### src/rtl/fft_butterfly_radix_4_pipe_if.sv
// Radix-4 butterfly stream bus: input tuple handshake, output tuple handshake,
// and the overflow control/status pair.
// master: upstream/controller side (drives x_*, y_ready, cr_*); slave: the butterfly.
interface fft_butterfly_radix_4_pipe_if #(
  parameter int data_width_p = 16
);
  logic                           x_valid;
  logic                           x_ready;
  logic                           x_inverse;
  logic [1:0]                     x_shift;
  logic signed [data_width_p-1:0] x_a_re, x_a_im, x_b_re, x_b_im;
  logic signed [data_width_p-1:0] x_c_re, x_c_im, x_d_re, x_d_im;

  logic                           y_valid;
  logic                           y_ready;
  logic signed [data_width_p-1:0] y_a_re, y_a_im, y_b_re, y_b_im;
  logic signed [data_width_p-1:0] y_c_re, y_c_im, y_d_re, y_d_im;

  logic                           cr_clear_overflow;
  logic                           sr_overflow;

  modport master (
    output x_valid, x_inverse, x_shift,
    output x_a_re, x_a_im, x_b_re, x_b_im, x_c_re, x_c_im, x_d_re, x_d_im,
    input  x_ready,
    input  y_valid,
    input  y_a_re, y_a_im, y_b_re, y_b_im, y_c_re, y_c_im, y_d_re, y_d_im,
    output y_ready,
    output cr_clear_overflow,
    input  sr_overflow
  );

  modport slave (
    input  x_valid, x_inverse, x_shift,
    input  x_a_re, x_a_im, x_b_re, x_b_im, x_c_re, x_c_im, x_d_re, x_d_im,
    output x_ready,
    output y_valid,
    output y_a_re, y_a_im, y_b_re, y_b_im, y_c_re, y_c_im, y_d_re, y_d_im,
    input  y_ready,
    input  cr_clear_overflow,
    output sr_overflow
  );
endinterface

### src/rtl/fft_butterfly_radix_4_pipe.sv
// Pipelined radix-4 DIT butterfly with per-tuple fwd/inv, rounding shift, saturation.
// Latency 3 cycles from acceptance to y_valid; one tuple per cycle.
// Backpressure: whole pipe freezes while y_valid && !y_ready; x_ready mirrors that enable.
// Ports: clk, rst_n (async, active-low), bus (slave modport: x_* in, y_* out,
// cr_clear_overflow in, sr_overflow out).
module fft_butterfly_radix_4_pipe #(
  parameter int data_width_p = 16
) (
  input  logic                       clk,
  input  logic                       rst_n,
  fft_butterfly_radix_4_pipe_if.slave bus
);
  localparam int W  = data_width_p;
  localparam int W2 = W + 2;  // worst-case butterfly growth
  localparam int W3 = W + 3;  // headroom for the rounding add

  typedef logic signed [W2-1:0] wide_t;
  typedef logic signed [W3-1:0] rnd_t;

  localparam rnd_t sat_max = {{4{1'b0}}, {(W-1){1'b1}}};
  localparam rnd_t sat_min = {{4{1'b1}}, {(W-1){1'b0}}};

  function automatic wide_t ext(input logic signed [W-1:0] v);
    return {{2{v[W-1]}}, v};
  endfunction

  // Single global enable: every stage moves together, so bubbles stay put.
  logic en;
  logic y_valid_q;
  assign en          = !(y_valid_q && !bus.y_ready);
  assign bus.x_ready = en;

  // Component order used by every array below:
  // 0 a_re, 1 a_im, 2 b_re, 3 b_im, 4 c_re, 5 c_im, 6 d_re, 7 d_im
  wide_t      in_c [8];
  logic [1:0] k_in;

  always_comb begin
    in_c[0] = ext(bus.x_a_re);
    in_c[1] = ext(bus.x_a_im);
    in_c[2] = ext(bus.x_b_re);
    in_c[3] = ext(bus.x_b_im);
    in_c[4] = ext(bus.x_c_re);
    in_c[5] = ext(bus.x_c_im);
    in_c[6] = ext(bus.x_d_re);
    in_c[7] = ext(bus.x_d_im);
  end

  // Shift code 3 is clamped to 2 at the door so later stages only see 0..2.
  assign k_in = (bus.x_shift == 2'd3) ? 2'd2 : bus.x_shift;

  // ---------------- stage 1: s0=a+c, s1=a-c, s2=b+d, s3=b-d ----------------
  // s_q order: s0 re/im, s1 re/im, s2 re/im, s3 re/im
  wide_t      s_q [8];
  logic       v1_q;
  logic       inv1_q;
  logic [1:0] k1_q;

  always_ff @(posedge clk or negedge rst_n) begin
    if (!rst_n)  v1_q <= 1'b0;
    else if (en) v1_q <= bus.x_valid;
  end

  always_ff @(posedge clk) begin
    if (en) begin
      inv1_q <= bus.x_inverse;
      k1_q   <= k_in;
      s_q[0] <= in_c[0] + in_c[4];
      s_q[1] <= in_c[1] + in_c[5];
      s_q[2] <= in_c[0] - in_c[4];
      s_q[3] <= in_c[1] - in_c[5];
      s_q[4] <= in_c[2] + in_c[6];
      s_q[5] <= in_c[3] + in_c[7];
      s_q[6] <= in_c[2] - in_c[6];
      s_q[7] <= in_c[3] - in_c[7];
    end
  end

  // ---------------- stage 2: combine with the -j / +j kernel ----------------
  // p = s1 - j*s3 (forward X1), m = s1 + j*s3 (forward X3); inverse swaps them.
  wide_t p_re, p_im, m_re, m_im;
  wide_t x2_d [8];

  always_comb begin
    p_re    = s_q[2] + s_q[7];
    p_im    = s_q[3] - s_q[6];
    m_re    = s_q[2] - s_q[7];
    m_im    = s_q[3] + s_q[6];
    x2_d[0] = s_q[0] + s_q[4];
    x2_d[1] = s_q[1] + s_q[5];
    x2_d[4] = s_q[0] - s_q[4];
    x2_d[5] = s_q[1] - s_q[5];
    x2_d[2] = inv1_q ? m_re : p_re;
    x2_d[3] = inv1_q ? m_im : p_im;
    x2_d[6] = inv1_q ? p_re : m_re;
    x2_d[7] = inv1_q ? p_im : m_im;
  end

  wide_t      x2_q [8];
  logic       v2_q;
  logic [1:0] k2_q;

  always_ff @(posedge clk or negedge rst_n) begin
    if (!rst_n)  v2_q <= 1'b0;
    else if (en) v2_q <= v1_q;
  end

  always_ff @(posedge clk) begin
    if (en) begin
      k2_q <= k1_q;
      for (int i = 0; i < 8; i++) x2_q[i] <= x2_d[i];
    end
  end

  // ---------------- stage 3: round half up, shift, saturate ----------------
  rnd_t                  rnd_c;
  rnd_t                  r_c [8];
  rnd_t                  v_c [8];
  logic signed [W-1:0]   y_d [8];
  logic [7:0]            sat_c;

  always_comb begin
    rnd_c = '0;
    if (k2_q == 2'd1)      rnd_c[0] = 1'b1;
    else if (k2_q == 2'd2) rnd_c[1] = 1'b1;
    sat_c = '0;
    for (int i = 0; i < 8; i++) begin
      r_c[i] = {x2_q[i][W2-1], x2_q[i]} + rnd_c;
      v_c[i] = r_c[i] >>> k2_q;
      y_d[i] = v_c[i][W-1:0];
      if (v_c[i] > sat_max) begin
        y_d[i]   = sat_max[W-1:0];
        sat_c[i] = 1'b1;
      end else if (v_c[i] < sat_min) begin
        y_d[i]   = sat_min[W-1:0];
        sat_c[i] = 1'b1;
      end
    end
  end

  logic signed [W-1:0] y_q [8];
  logic                ovf_q;

  always_ff @(posedge clk or negedge rst_n) begin
    if (!rst_n) begin
      y_valid_q <= 1'b0;
      ovf_q     <= 1'b0;
      for (int i = 0; i < 8; i++) y_q[i] <= '0;
    end else begin
      if (en) begin
        y_valid_q <= v2_q;
        if (v2_q) begin
          for (int i = 0; i < 8; i++) y_q[i] <= y_d[i];
        end
      end
      // A new saturation event beats a same-cycle clear.
      ovf_q <= (ovf_q && !bus.cr_clear_overflow) || (en && v2_q && (|sat_c));
    end
  end

  assign bus.y_valid     = y_valid_q;
  assign bus.sr_overflow = ovf_q;
  assign bus.y_a_re      = y_q[0];
  assign bus.y_a_im      = y_q[1];
  assign bus.y_b_re      = y_q[2];
  assign bus.y_b_im      = y_q[3];
  assign bus.y_c_re      = y_q[4];
  assign bus.y_c_im      = y_q[5];
  assign bus.y_d_re      = y_q[6];
  assign bus.y_d_im      = y_q[7];
endmodule
### src/flat_wrapper.sv
// flat-port wrapper written by rule: the top's interface ports become plain ports
module fft_butterfly_radix_4_pipe_flat 
#(
  parameter int data_width_p = 16
)
  (clk, rst_n, bus_x_valid, bus_x_inverse, bus_x_shift, bus_x_a_re, bus_x_a_im, bus_x_b_re, bus_x_b_im, bus_x_c_re, bus_x_c_im, bus_x_d_re, bus_x_d_im, bus_x_ready, bus_y_valid, bus_y_a_re, bus_y_a_im, bus_y_b_re, bus_y_b_im, bus_y_c_re, bus_y_c_im, bus_y_d_re, bus_y_d_im, bus_y_ready, bus_cr_clear_overflow, bus_sr_overflow);
  fft_butterfly_radix_4_pipe_if #(.data_width_p(data_width_p)) bus_i ();
  input  logic clk;
  input  logic rst_n;
  input wire logic [$bits(bus_i.x_valid)-1:0] bus_x_valid;
  input wire logic [$bits(bus_i.x_inverse)-1:0] bus_x_inverse;
  input wire logic [$bits(bus_i.x_shift)-1:0] bus_x_shift;
  input wire logic [$bits(bus_i.x_a_re)-1:0] bus_x_a_re;
  input wire logic [$bits(bus_i.x_a_im)-1:0] bus_x_a_im;
  input wire logic [$bits(bus_i.x_b_re)-1:0] bus_x_b_re;
  input wire logic [$bits(bus_i.x_b_im)-1:0] bus_x_b_im;
  input wire logic [$bits(bus_i.x_c_re)-1:0] bus_x_c_re;
  input wire logic [$bits(bus_i.x_c_im)-1:0] bus_x_c_im;
  input wire logic [$bits(bus_i.x_d_re)-1:0] bus_x_d_re;
  input wire logic [$bits(bus_i.x_d_im)-1:0] bus_x_d_im;
  output wire logic [$bits(bus_i.x_ready)-1:0] bus_x_ready;
  output wire logic [$bits(bus_i.y_valid)-1:0] bus_y_valid;
  output wire logic [$bits(bus_i.y_a_re)-1:0] bus_y_a_re;
  output wire logic [$bits(bus_i.y_a_im)-1:0] bus_y_a_im;
  output wire logic [$bits(bus_i.y_b_re)-1:0] bus_y_b_re;
  output wire logic [$bits(bus_i.y_b_im)-1:0] bus_y_b_im;
  output wire logic [$bits(bus_i.y_c_re)-1:0] bus_y_c_re;
  output wire logic [$bits(bus_i.y_c_im)-1:0] bus_y_c_im;
  output wire logic [$bits(bus_i.y_d_re)-1:0] bus_y_d_re;
  output wire logic [$bits(bus_i.y_d_im)-1:0] bus_y_d_im;
  input wire logic [$bits(bus_i.y_ready)-1:0] bus_y_ready;
  input wire logic [$bits(bus_i.cr_clear_overflow)-1:0] bus_cr_clear_overflow;
  output wire logic [$bits(bus_i.sr_overflow)-1:0] bus_sr_overflow;
  assign bus_i.x_valid = bus_x_valid;
  assign bus_i.x_inverse = bus_x_inverse;
  assign bus_i.x_shift = bus_x_shift;
  assign bus_i.x_a_re = bus_x_a_re;
  assign bus_i.x_a_im = bus_x_a_im;
  assign bus_i.x_b_re = bus_x_b_re;
  assign bus_i.x_b_im = bus_x_b_im;
  assign bus_i.x_c_re = bus_x_c_re;
  assign bus_i.x_c_im = bus_x_c_im;
  assign bus_i.x_d_re = bus_x_d_re;
  assign bus_i.x_d_im = bus_x_d_im;
  assign bus_x_ready = bus_i.x_ready;
  assign bus_y_valid = bus_i.y_valid;
  assign bus_y_a_re = bus_i.y_a_re;
  assign bus_y_a_im = bus_i.y_a_im;
  assign bus_y_b_re = bus_i.y_b_re;
  assign bus_y_b_im = bus_i.y_b_im;
  assign bus_y_c_re = bus_i.y_c_re;
  assign bus_y_c_im = bus_i.y_c_im;
  assign bus_y_d_re = bus_i.y_d_re;
  assign bus_y_d_im = bus_i.y_d_im;
  assign bus_i.y_ready = bus_y_ready;
  assign bus_i.cr_clear_overflow = bus_cr_clear_overflow;
  assign bus_sr_overflow = bus_i.sr_overflow;
  fft_butterfly_radix_4_pipe #(.data_width_p(data_width_p)) u_core (.clk(clk), .rst_n(rst_n), .bus(bus_i));
endmodule
### config.mk
export PLATFORM = ihp-sg13g2
export DESIGN_NAME = fft_butterfly_radix_4_pipe_flat
export DESIGN_NICKNAME = d
export VERILOG_FILES = /design/src/rtl/fft_butterfly_radix_4_pipe_if.sv /design/src/rtl/fft_butterfly_radix_4_pipe.sv /design/src/flat_wrapper.sv
export SDC_FILE = /design/constraint.sdc
export NUM_CORES = 1
export LEC_CHECK = 0
export ABC_AREA = 1
export BUFFER_PORTS_ARGS = -buffer_cell sg13g2_buf_1
export CAP_MARGIN = 20
export CORE_MARGIN = 17
export CORE_UTILIZATION = 55
export DETAILED_ROUTE_END_ITERATION = 12
export PLACE_DENSITY = 0.76
export SYNTH_ARGS = -nofsm -noshare
export SYNTH_HDL_FRONTEND = slang
export SYNTH_SLANG_ARGS = --single-unit
export TNS_END_PERCENT = 1
### constraint.sdc
create_clock -name clk -period 3 [get_ports clk]
set_clock_uncertainty 0.15 [all_clocks]
set_input_delay 0 -clock clk [delete_from_list [all_inputs] [get_ports clk]]
set_output_delay 0 -clock clk [all_outputs]
set_load 0.005 [all_outputs]
; ---- After elaboration in Yosys (flattened, before gate mapping)
; Memory sizes are Yosys's and may differ from the RTL's.
; Index checks and enable logic that the tools add are counted.
[word_totals]
memories = 2
regBits = 137
input_bits = 136
mem_bits_rw = 288
word_cells = 119
[op_classes]
order_cmp = 16
shift = 8
addsub = 24
n_eq_ne = 3
mux = 40
n_bitwise = 1
n_reduce_logical = 10
[mem_list]
columns = memory, words, width, rd, rd_clocked_by_memory_dff, wr, line_no
row1 = u_core.s_q, 8, 18, 8, 0, 8, fft_butterfly_radix_4_pipe.sv:54  ; wide_t s_q [8];
row2 = u_core.x2_q, 8, 18, 8, 0, 8, fft_butterfly_radix_4_pipe.sv:99  ; wide_t x2_q [8];
[op_table]
columns = cell, n
row1 = 2-to-1 mux 16 bit, 16
row2 = adder 18 x 3 -> 19 bit, 8
row3 = greater-than comparator 19 x 16 -> 1 bit (second input constant), 8
row4 = < comparator 19 x 16 -> 1 bit (second input constant), 8
row5 = >>> shifter 19 x 2 -> 19 bit, 8
row6 = adder 18 bit, 4
row7 = 2-to-1 mux 18 bit, 4
row8 = subtractor 18 bit, 4
row9 = adder 16 x 16 -> 17 bit, 4
row10 = subtractor 16 x 16 -> 17 bit, 4
row11 = 2-to-1 mux 1 bit, 20
row12 = OR reduction 8 bit, 1
row13 = equality test 2 bit (second input constant), 2
row14 = logical AND 1 bit, 4
row15 = zero test 1 bit, 3
row16 = equality test 2 x 1 -> 1 bit (second input constant), 1
row17 = AND reduction 2 bit, 1
row18 = logical OR 1 bit, 1
row19 = inverter 1 bit, 1

; ---- Depth between registers and ports, before layout
; Gate-level depths: netlist of the first run.
[logic_depth]
ltp_word = 11
depth_mapped = 35

; ---- Worst setup path before layout of the first run
; No wires, ideal clock.
[synth_timing]
kind = reg2reg
start = register u_core.k2_q[0]
end = register u_core.y_q (netlist bit u_core.bus.y_c_re[10])
setup_time_ps = 118
n_path_buf = 5
stages_incl_launch_ff = 32
arrival_time_ps = 2445
slack_ps = 287
path_cell_list = dfrbpq_1 -> buf_8 -> inv_8 -> nand2_2 -> buf_4 -> o21ai_1 -> buf_2 -> nand3_1 -> nand2b_2 -> nor2_2 -> nand2_2 -> nor2b_2 -> nand2_2 -> nor2b_2 -> nand2_2 -> nor2b_2 -> nand3_1 -> buf_4 -> nor2_2 -> nand4_1 -> nand2_1 -> nand2_2 -> a21oi_2 -> inv_4 -> nand2_1 -> a21oi_2 -> nor2_2 -> inv_4 -> buf_8 -> a21oi_2 -> o21ai_1 -> nor2b_1
[synth_between]
elab_chain_cells = 8
elab_cells_between_ends = 11
[synth_lines]
columns = item, line_no
row1 = start: declaration, fft_butterfly_radix_4_pipe.sv:101  ; logic [1:0] k2_q;
row2 = start signal: assignment, fft_butterfly_radix_4_pipe.sv:110  ; k2_q <= k1_q;
row3 = equality test 2 bit, fft_butterfly_radix_4_pipe.sv:125  ; else if (k2_q == 2'd2) rnd_c[1] = 1'b1;
row4 = 2-to-1 mux 1 bit, fft_butterfly_radix_4_pipe.sv:125
row5 = 2-to-1 mux 1 bit, fft_butterfly_radix_4_pipe.sv:124  ; if (k2_q == 2'd1) rnd_c[0] = 1'b1;
row6 = adder 18 x 3 -> 19 bit, fft_butterfly_radix_4_pipe.sv:128  ; r_c[i] = {x2_q[i][W2-1], x2_q[i]} + rnd_c;
row7 = >>> shifter 19 x 2 -> 19 bit *, fft_butterfly_radix_4_pipe.sv:129  ; v_c[i] = r_c[i] >>> k2_q;
row8 = < comparator 19 x 16 -> 1 bit, fft_butterfly_radix_4_pipe.sv:134  ; end else if (v_c[i] < sat_min) begin
row9 = 2-to-1 mux 16 bit, fft_butterfly_radix_4_pipe.sv:134
row10 = 2-to-1 mux 16 bit *, fft_butterfly_radix_4_pipe.sv:131  ; if (v_c[i] > sat_max) begin
row11 = end: declaration, fft_butterfly_radix_4_pipe.sv:141  ; logic signed [W-1:0] y_q [8];
; Mark *: on every way between the ends. The rest lies on a longest branch, timed or not.
; A chain may end at the register's enable or synchronous reset.

; ---- Worst setup path in the final report of the first run
[layout_timing]
start = register u_core.k2_q[1]
end = register u_core.y_q (netlist bit u_core.bus.y_d_im[3])
; The elaborated chain is that of the path after synthesis.

==> flow_metrics.env, run 1 <==
export IMPL_synth_xor_area_share_pct=8.89
export IMPL_num_vias=28200
export IMPL_htreeDepth=3
export IMPL_num_antenna_cells=0
export IMPL_grt_busiest_layer="Metal2"
export IMPL_start_kind="register"
export IMPL_synthToLayoutAreaGrowth_pct=24.9
export IMPL_grt_util_metal2_pct=29.7
export IMPL_wl_per_cell_um=23.8
export IMPL_drt_iter0_markers=1732
export IMPL_critical_path_peak_fanout=8
export IMPL_dpl_hpwl_um=92500
export IMPL_ys_seq_elements=409
export IMPL_cts_buffers_inserted=61
export IMPL_peakVddDrop_uv=16600
export IMPL_layout_common_cells="nand2_1 (743), buf_1 (573), inv_1 (478)"
export IMPL_critPathTopFamily="simple AND/OR/NAND/NOR gates"
export IMPL_endpoint_kind="register"
export IMPL_finalInstanceArea_um2=63800
export IMPL_synth_area_leaders="dfrbpq_1 (39%), nand2_1 (11%), a21oi_1 (7.4%)"
export IMPL_nets=5114
export IMPL_antenna_found_initial=0
export IMPL_p_total_mw=26.2
export IMPL_drv_fanout=0
export IMPL_drive_gt1_share_pct=6.24
export IMPL_fmax_mhz=322
export IMPL_max_stage_delay_ps=220
export IMPL_die_y_um=339
export IMPL_tritoncts="built"
export IMPL_routed_wl_um=119000
export IMPL_fp_dieW_um=339
export IMPL_slew_violations=0
export IMPL_syn_inst=3959
export IMPL_antenna_left=0
export IMPL_yosysWarnings=1
export IMPL_start_util_pct=55.6
export IMPL_yosys_area_share_simple_pct=26.2
export IMPL_required_ps=3000
export IMPL_fillCellCount=4492
export IMPL_period_share_pct=104
export IMPL_synth_top_area_share_pct=39.2
export IMPL_hold_path_class="in2reg"
export IMPL_clock_sinks=409
export IMPL_cts_root_buf="buf_16"
export IMPL_synth_seq_area_share_pct=39.2
export IMPL_hold_violations=0
export IMPL_placedInstanceArea_um2=55300
export IMPL_worstSetupPathType="reg2reg"
export IMPL_cpMaxStageDelayCell="dfrbpq_2"
export IMPL_core_area_um2=92000
export IMPL_layout_commonest_cell="nand2_1"
export IMPL_syn_cell_area_um2=51100
export IMPL_rsz0062_at_grt="yes"
export IMPL_muxShareOfSynthArea_pct=0.497
export IMPL_firstDrtPassIters=5
export IMPL_period_minus_slack_ps=3110
export IMPL_clkTransAtPathRegs_ps=20
export IMPL_arrival_ps=3110
export IMPL_grt_pass1_wl_um=181000
export IMPL_maxCapViolCount=0
export IMPL_r2r_slack_ps=-110
export IMPL_nWellTaps=0
export IMPL_powerDensity_nw_per_um2=410
export IMPL_use_metal4_pct=0.425
export IMPL_synth_distinct_cells=34
export IMPL_row_count=80
export IMPL_ios=267
export IMPL_overflow=0
export IMPL_avgSynthCellArea_um2=12.9
export IMPL_gp_congestion=0.533
export IMPL_wl_metal3_um=56700
export IMPL_grt_pass1_vias=27900
export IMPL_p_leak_nw=2190
export IMPL_cts_path_max_buffers=3
export IMPL_use_metal3_pct=22.8
export IMPL_finalSetupViolCount=35
export IMPL_crit_buf_inv=4
export IMPL_grt_max_degree=9
export IMPL_grt_total_usage_pct=13.1
export IMPL_status="finished with violations"
export IMPL_drc=0
export IMPL_insertion_delay_ps=290
export IMPL_relSlewSlack_pct=87.3
export IMPL_synth_top_cell_by_area="dfrbpq_1"
export IMPL_portBuffers=266
export IMPL_drt_metal2_wl_um=55500
export IMPL_synth_compound_area_share_pct=16.0
export IMPL_dr_wl_metal4_um=6520
export IMPL_setup_slack_ps=-107
export IMPL_dieArea_um2=115000
export IMPL_setup_tns_ps=-1150
export IMPL_violations="setup timing"
export IMPL_worstMarginPinSlew_ps=319
export IMPL_synth_comb_area_leader="simple AND/OR/NAND/NOR gates"
export IMPL_vias_per_cell=5.67
[sequential cells by signal, indices dropped and copies added (netlist names)]
| register | count |
|---|---|
| u_core.bus.y_a_im | 16 |
| u_core.v1_q | 1 |
| u_core.x2_q | 140 |
| u_core.k2_q | 2 |
| u_core.bus.y_b_re | 16 |
| u_core.bus.sr_overflow | 1 |
| u_core.bus.y_a_re | 16 |
| u_core.s_q | 132 |
| u_core.inv1_q | 1 |
| u_core.bus.y_c_im | 16 |
| u_core.k1_q | 2 |
| u_core.bus.y_c_re | 16 |
| u_core.bus.y_d_im | 16 |
| u_core.v2_q | 1 |
| u_core.bus.y_b_im | 16 |
| u_core.bus.y_d_re | 16 |
| u_core.bus.y_valid | 1 |
[logic make-up after synthesis]
kind of cell           count (synthesis)
AO/OA/AOI/OAI                        838
XOR/XNOR                             313
buffers and inverters                711
flip-flops                           409
multiplexers                          14
other                                  1
AND/OR/NAND/NOR                     1673
[worst reg2reg max path, stage delays in order, from the launching register on]
cell and delay, ps:
dfrbpq_2 220, inv_8 30, nand2_2 70, o21ai_1 220, nand3_1 140, nand2b_1 130, nor2_2 100, nand2_2 80
nor2_2 80, nand2_2 70, nor2_2 80, nand2_2 70, nor2_2 90, nand3_1 130, nor2_2 110, nand4_1 170
or2_1 160, nand2_1 40, nand2_1 60, nand2b_2 50, inv_1 40, o21ai_1 160, nand2_2 120, inv_4 60
buf_1 120, a221oi_1 120, a21oi_1 100
[routing by layer]
metal / up-vias / share of wire [%]
Metal4: 2 / 5.5
Metal2: 12700 / 47
Metal1: 14700 / -
Metal3: 838 / 48
Metal5: - / 0.0076
[through the flow]
step                      hold WS [ps]  instances  utilization (%)  worst slack (ps)
after detailed placement          18.1       4569             60.1              -253
after CTS                        0.404       4938             68.6             -33.5
after floorplan                  -53.0       4235                -               287
final                             33.0       4982             69.4              -107
after global placement            16.3       4569             60.1              -109
after global routing              50.1       4982             69.4              -320
[final timing paths]
path                                             startpoint                                 to  cells past startpoint
hold / removal                                bus_x_c_re[6]         u_core.s_q[0][7]$_DFFE_PN_                      6
max in group asynchronous                             rst_n   u_core.bus.y_d_re[9]$_DFFE_PN0P_                      4
hold reg to reg            u_core.bus.y_c_re[7]$_DFFE_PN0P_   u_core.bus.y_c_re[7]$_DFFE_PN0P_                      2
min in group asynchronous                             rst_n  u_core.bus.y_c_im[14]$_DFFE_PN0P_                      2
setup / recovery                   u_core.k2_q[1]$_DFFE_PN_   u_core.bus.y_d_im[3]$_DFFE_PN0P_                     26
setup reg to reg                   u_core.k2_q[1]$_DFFE_PN_   u_core.bus.y_d_im[3]$_DFFE_PN0P_                     26
[power breakdown]
part	internal, mW	switching [mW]
combinational	3.87	5.92
sequential	10.3	1.22
clock	3.19	1.65
[cell usage after synthesis]
master    count
o21ai_1     250
a221oi_1     59
inv_1       479
nor2b_2      12
a21oi_1     419
inv_8         4
nor3_1        6
nor3_2        1
buf_8        14
nand3b_1     18
nor2_1      386
buf_2        15
tiehi         1
a21oi_2      19
nand4_1       9
xor2_1       60
and2_1        6
nand2b_1    167
inv_2         6
xnor2_1     253
nand2_1     777
buf_4        10
nor2b_1      40
nand2_2      41
dfrbpq_1    409
a21o_1        4
nor2_2       40
buf_1       173
or2_1         4
nand2b_2      7
inv_4        10
mux2_1       14
nand3_1     159
a22oi_1      87
[final cells by class]
class	count	area [um2]	share of cell area (%)
multi-input combinational	2838	26600	41.7
clock inverter	1	5.44	0.00853
clock buffer	66	2990	4.69
sequential	409	20100	31.4
inverter	499	2850	4.47
tie	277	2010	3.15
timing repair buffer	892	9290	14.5
[repair_timing]
action                                  in CTS  in global routing
setup buffers                               16                 44
endpoints found under the hold margin      129                  1
resized for setup                            9                 95
endpoints found under the setup margin      98                173
hold buffers                               286                  2
pin swaps                                   17                 68
No activity file was read; power rests on OpenSTA's default activity.
==> run 2: changes to the inputs <==
Clock period 3 ns to 4 ns, I/O delays scaled along.
==> run 2 against run 1 <==
The flow now finishes without violations. Non-clock buffer count is 95 lower. Register-to-register slack better by 560 ps. Final area is 1.9% lower. Cell count is 1.9% lower. Largest power group unchanged. Highest routed layer unchanged.
==> flow_metrics.env, run 2 (synthesis results as in run 1) <==
export IMPL_required_ps=4010
export IMPL_nets=5019
export IMPL_wl_per_cell_um=23.4
export IMPL_num_vias=27500
export IMPL_hold_path_class="in2reg"
export IMPL_worstSetupPathType="in2reg"
export IMPL_portBuffers=266
export IMPL_synthToLayoutAreaGrowth_pct=22.6
export IMPL_cts_resized=0
export IMPL_setup_slack_ps=282
export IMPL_cts_root_buf="buf_16"
export IMPL_setup_tns_ps=0
export IMPL_layout_commonest_cell="nand2_1"
export IMPL_endpoint_kind="register"
export IMPL_core_area_um2=92000
export IMPL_top_register="u_core.x2_q"
export IMPL_overflow=0
export IMPL_status="completed"
export IMPL_layout_common_cells="nand2_1 (777), buf_1 (509), inv_1 (480)"
export IMPL_row_count=80
export IMPL_grt_total_usage_pct=12.7
export IMPL_cts_buffers_inserted=61
export IMPL_routed_wl_um=114000
export IMPL_dpl_hpwl_um=91100
export IMPL_ios=267
export IMPL_clkTransAtPathRegs_ps=30
export IMPL_num_antenna_cells=0
export IMPL_arrival_ps=3720
export IMPL_gp_congestion=0.539
export IMPL_cts_path_max_buffers=3
export IMPL_nWellTaps=0
export IMPL_fin_util_pct=68.1
export IMPL_post_place_ws_ps=535
export IMPL_period_minus_slack_ps=3720
export IMPL_tritoncts="built"
export IMPL_finalSetupViolCount=0
export IMPL_insertion_delay_ps=290
export IMPL_vias_per_cell=5.62
export IMPL_antenna_found_initial=0
export IMPL_grt_pass1_wl_um=177000
export IMPL_p_leak_nw=2250
export IMPL_fp_dieW_um=339
export IMPL_htreeDepth=3
export IMPL_rsz0062_at_grt="no"
export IMPL_powerDensity_nw_per_um2=308
export IMPL_die_y_um=339
export IMPL_maxCapViolCount=0
export IMPL_slew_violations=0
export IMPL_drive_gt1_share_pct=4.22
export IMPL_grt_pass1_vias=27800
export IMPL_hold_violations=0
export IMPL_dieArea_um2=115000
export IMPL_fmax_mhz=269
export IMPL_start_util_pct=55.6
export IMPL_largest_reg_flops=140
export IMPL_antenna_left=0
export IMPL_drv_fanout=0
export IMPL_period_share_pct=92.9
export IMPL_critical_path_peak_fanout=3
export IMPL_worstMarginPinSlew_ps=496
export IMPL_firstDrtPassIters=5
export IMPL_hold_worst_slack_ps=33.8
export IMPL_reg_top3="u_core.x2_q: 140 flops, u_core.s_q: 132 flops"
export IMPL_clock_sinks=409
export IMPL_grt_max_degree=9
export IMPL_relSlewSlack_pct=80.2
export IMPL_drc=0
export IMPL_start_kind="primary input"
export IMPL_peakVddDrop_uv=10200
export IMPL_drt_iter0_markers=1646
## run 2: final timing paths
path / slack [ps] / end / from / cells after the start
hold / removal: 30 / u_core.s_q[1][27]$_DFFE_PN_ / bus_x_d_im[8] / 6
hold reg to reg: 130 / u_core.bus.y_d_re[5]$_DFFE_PN0P_ / u_core.bus.y_d_re[5]$_DFFE_PN0P_ / 2
min in group asynchronous: 220 / u_core.bus.y_c_re[2]$_DFFE_PN0P_ / rst_n / 2
max in group asynchronous: 2480 / u_core.bus.y_d_re[11]$_DFFE_PN0P_ / rst_n / 6
setup reg to reg: 450 / u_core.bus.y_b_re[9]$_DFFE_PN0P_ / u_core.k2_q[1]$_DFFE_PN_ / 24
setup / recovery: 280 / u_core.s_q[1][49]$_DFFE_PN_ / bus_x_b_re[1] / 23
## run 2: layer usage
| layer | routed length [um] | part of all wire [%] | track usage, % |
|---|---|---|---|
| Metal2 | 53600 | 47 | 28.8 |
| Metal5 | 25 | 0.022 | 0 |
| Metal3 | 55100 | 48 | 22.2 |
| Metal4 | 5500 | 4.8 | 0.528 |
## run 2: final cells by class
class                   instances  area (um2)
clock buffers                  66        2990
clock inverters                 1        5.44
fillers                      4562       29400
inverters                     499        2830
multi-input cells            2838       26400
flip-flops and latches        409       20000
tie cells                     277        2010
repair buffers                797        8400
## run 2: critical path: stages
cell and delay (ps):
dlygate4sd3_1 340, buf_1 100, xor2_1 180, dlygate4sd3_1 410, nor2_1 40, a21oi_1 220
a21oi_1 170, o21ai_1 180, a21oi_1 140, o21ai_1 160, a21oi_1 140, a21oi_1 180
o21ai_1 120, nand3_1 70, o21ai_1 70, nand2_1 60, nand2_1 80, nand2_1 50
nand2_1 60, dlygate4sd3_1 390, xnor2_1 90, dlygate4sd3_1 390, a21oi_1 70
## run 2: metrics by stage
step | cell area, um2 | total power [mW] | std cells
final | 62700 | 19.3 | 4887
after global routing | 62700 | 20.4 | 4887
after CTS | 62700 | 19.2 | 4887
after detailed placement | 54900 | 15.3 | 4531
after floorplan | 53100 | 13.2 | 4235
after global placement | 54900 | 15.1 | 4531
## run 2: what timing repair did
action / CTS / global route
setup buffers: 0 / 1
hold endpoints to repair: 140 / 0
endpoints found under the setup margin: 0 / 1
hold buffers: 289 / 0
## run 2: report_power, final
group / internal, mW / total (mW) / switching, mW
clock network: 2.40 / 3.61 / 1.22
registers: 7.74 / 8.67 / 0.928
logic: 2.73 / 6.99 / 4.25
==> run 3: changes to the inputs <==
Settings changed: REMOVE_ABC_BUFFERS from default to 1.
Clock period 4 ns to 4.55 ns, I/O delays scaled along.
==> run 3 against run 2 <==
Global-route usage is 0.38 points higher. Hold slack better by 10 ps. Clock power is 11% lower. Total power is 12% lower. Register-to-register slack better by 470 ps. Critical path depth is 4 higher. Non-clock buffer count is 17 lower. Via count is 1.3% higher.
==> flow_metrics.env, run 3 (synthesis results as in run 1) <==
export IMPL_relSlewSlack_pct=82.6
export IMPL_overflow=0
export IMPL_worstSetupPathType="in2reg"
export IMPL_htreeDepth=3
export IMPL_cts_buffers_inserted=61
export IMPL_powerDensity_nw_per_um2=271
export IMPL_hold_worst_slack_ps=44.2
export IMPL_instances_no_fill=4870
export IMPL_cts_path_max_buffers=3
export IMPL_wl_per_cell_um=24.3
export IMPL_layout_common_cells="nand2_1 (777), buf_1 (503), inv_1 (480)"
export IMPL_drive_gt1_share_pct=4.23
export IMPL_portBuffers=266
export IMPL_crit_buf_inv=7
export IMPL_dieArea_um2=115000
export IMPL_gp_congestion=0.534
export IMPL_fin_util_pct=67.8
export IMPL_reg_top3="u_core.x2_q: 140 flops, u_core.s_q: 132 flops"
export IMPL_largest_reg_flops=140
export IMPL_num_vias=27800
export IMPL_placedInstanceArea_um2=54900
export IMPL_cpMaxStageDelayCell="dlygate4sd3_1"
export IMPL_setup_tns_ps=0
export IMPL_core_area_um2=92000
export IMPL_layout_commonest_cell="nand2_1"
export IMPL_max_stage_delay_ps=420
export IMPL_nWellTaps=0
export IMPL_start_kind="primary input"
export IMPL_drv_fanout=0
export IMPL_worstMarginPinSlew_ps=435
export IMPL_firstDrtPassIters=5
export IMPL_critical_path_peak_fanout=3
export IMPL_start_util_pct=55.6
export IMPL_synthToLayoutAreaGrowth_pct=22.1
export IMPL_period_minus_slack_ps=3830
export IMPL_hold_path_class="in2reg"
export IMPL_fp_dieW_um=339
export IMPL_critPathTopFamily="buffers and inverters"
export IMPL_drc=0
export IMPL_grt_max_degree=9
export IMPL_antenna_left=0
export IMPL_hold_violations=0
export IMPL_period_share_pct=84.2
export IMPL_cts_root_buf="buf_16"
export IMPL_clkTransAtPathRegs_ps=30
export IMPL_row_count=80
export IMPL_placedCellCount=4526
export IMPL_grt_pass1_vias=26900
export IMPL_clock_sinks=409
export IMPL_arrival_ps=3860
export IMPL_endpoint_kind="register"
export IMPL_cpMostUsedCell="o21ai_1"
export IMPL_num_antenna_cells=0
export IMPL_required_ps=4580
export IMPL_rsz0062_at_grt="no"
export IMPL_fillCellCount=4668
export IMPL_p_leak_nw=2240
export IMPL_dpl_hpwl_um=92000
export IMPL_antenna_found_initial=0
export IMPL_grt_total_usage_pct=13.1
export IMPL_slew_violations=0
export IMPL_ios=267
export IMPL_vias_per_cell=5.71
export IMPL_grt_pass1_wl_um=180000
export IMPL_status="completed"
export IMPL_insertion_delay_ps=290
export IMPL_peakVddDrop_uv=9500
export IMPL_die_y_um=339
export IMPL_fmax_mhz=261
export IMPL_drt_iter0_markers=1793
export IMPL_maxCapViolCount=0
export IMPL_finalInstanceArea_um2=62400
export IMPL_finalSetupViolCount=0
export IMPL_routed_wl_um=118000
export IMPL_tritoncts="built"
export IMPL_nets=5002
export IMPL_top_register="u_core.x2_q"
==> run 3: cell count changes in the layout (fill, tap and decap cells not counted) <==
cell | previous run | this run
dlygate4sd3_1 | 288 | 277
buf_1 | 509 | 503
==> run 3: final timing paths <==
path / endpoint / cells past startpoint / slack, ps / from
setup / recovery: u_core.s_q[1][33]$_DFFE_PN_ / 27 / 720 / bus_x_d_im[1]
hold / removal: u_core.s_q[0][14]$_DFFE_PN_ / 6 / 40 / bus_x_c_re[13]
setup reg to reg: u_core.bus.y_b_re[9]$_DFFE_PN0P_ / 26 / 920 / u_core.k2_q[0]$_DFFE_PN_
hold reg to reg: u_core.bus.y_b_im[3]$_DFFE_PN0P_ / 2 / 140 / u_core.bus.y_b_im[3]$_DFFE_PN0P_
max in group asynchronous: u_core.bus.sr_overflow$_DFF_PN0_ / 6 / 2810 / rst_n
min in group asynchronous: u_core.bus.y_a_re[1]$_DFFE_PN0P_ / 2 / 380 / rst_n
==> run 3: power by group <==
group,switching (mW),internal (mW),total (mW)
registers,0.807,6.81,7.61
logic,3.70,2.39,6.08
clock network,1.11,2.11,3.21
total,5.61,11.3,16.9
==> run 3: final cells by class <==
cell class | count | area, um2 | share of cell area, %
multi-input combinational | 2838 | 26400 | 42.3
clock buffer | 66 | 2990 | 4.80
inverter | 499 | 2830 | 4.54
clock inverter | 1 | 5.44 | 0.00872
tie | 277 | 2010 | 3.22
sequential | 409 | 20000 | 32.1
timing repair buffer | 780 | 8170 | 13.1
==> run 3: what timing repair did <==
item	in CTS	in global routing
hold buffers	277	0
setup buffers	0	0
hold endpoints to repair	134	0
gates resized for setup	0	0
==> run 3: worst min-delay path, cell delays in order <==
cell and delay (ps):
buf_1 80, inv_1 50, nand2b_1 70, nand3_1 120, nand2b_1 70, a21oi_1 60
==> run 3: metrics by stage <==
| stage | power (mW) | setup WS [ps] |
|---|---|---|
| floorplan | 11.6 | -3880 |
| global placement | 13.2 | 1110 |
| detailed placement | 13.4 | 966 |
| CTS | 16.9 | 874 |
| global route | 17.9 | 387 |
| finish | 16.9 | 717 |
==> run 3: routing by layer <==
metal	global-route usage, %	routed length (um)
Metal5	0	78
Metal2	32.8	60700
Metal3	20.5	51000
Metal4	0.469	6330
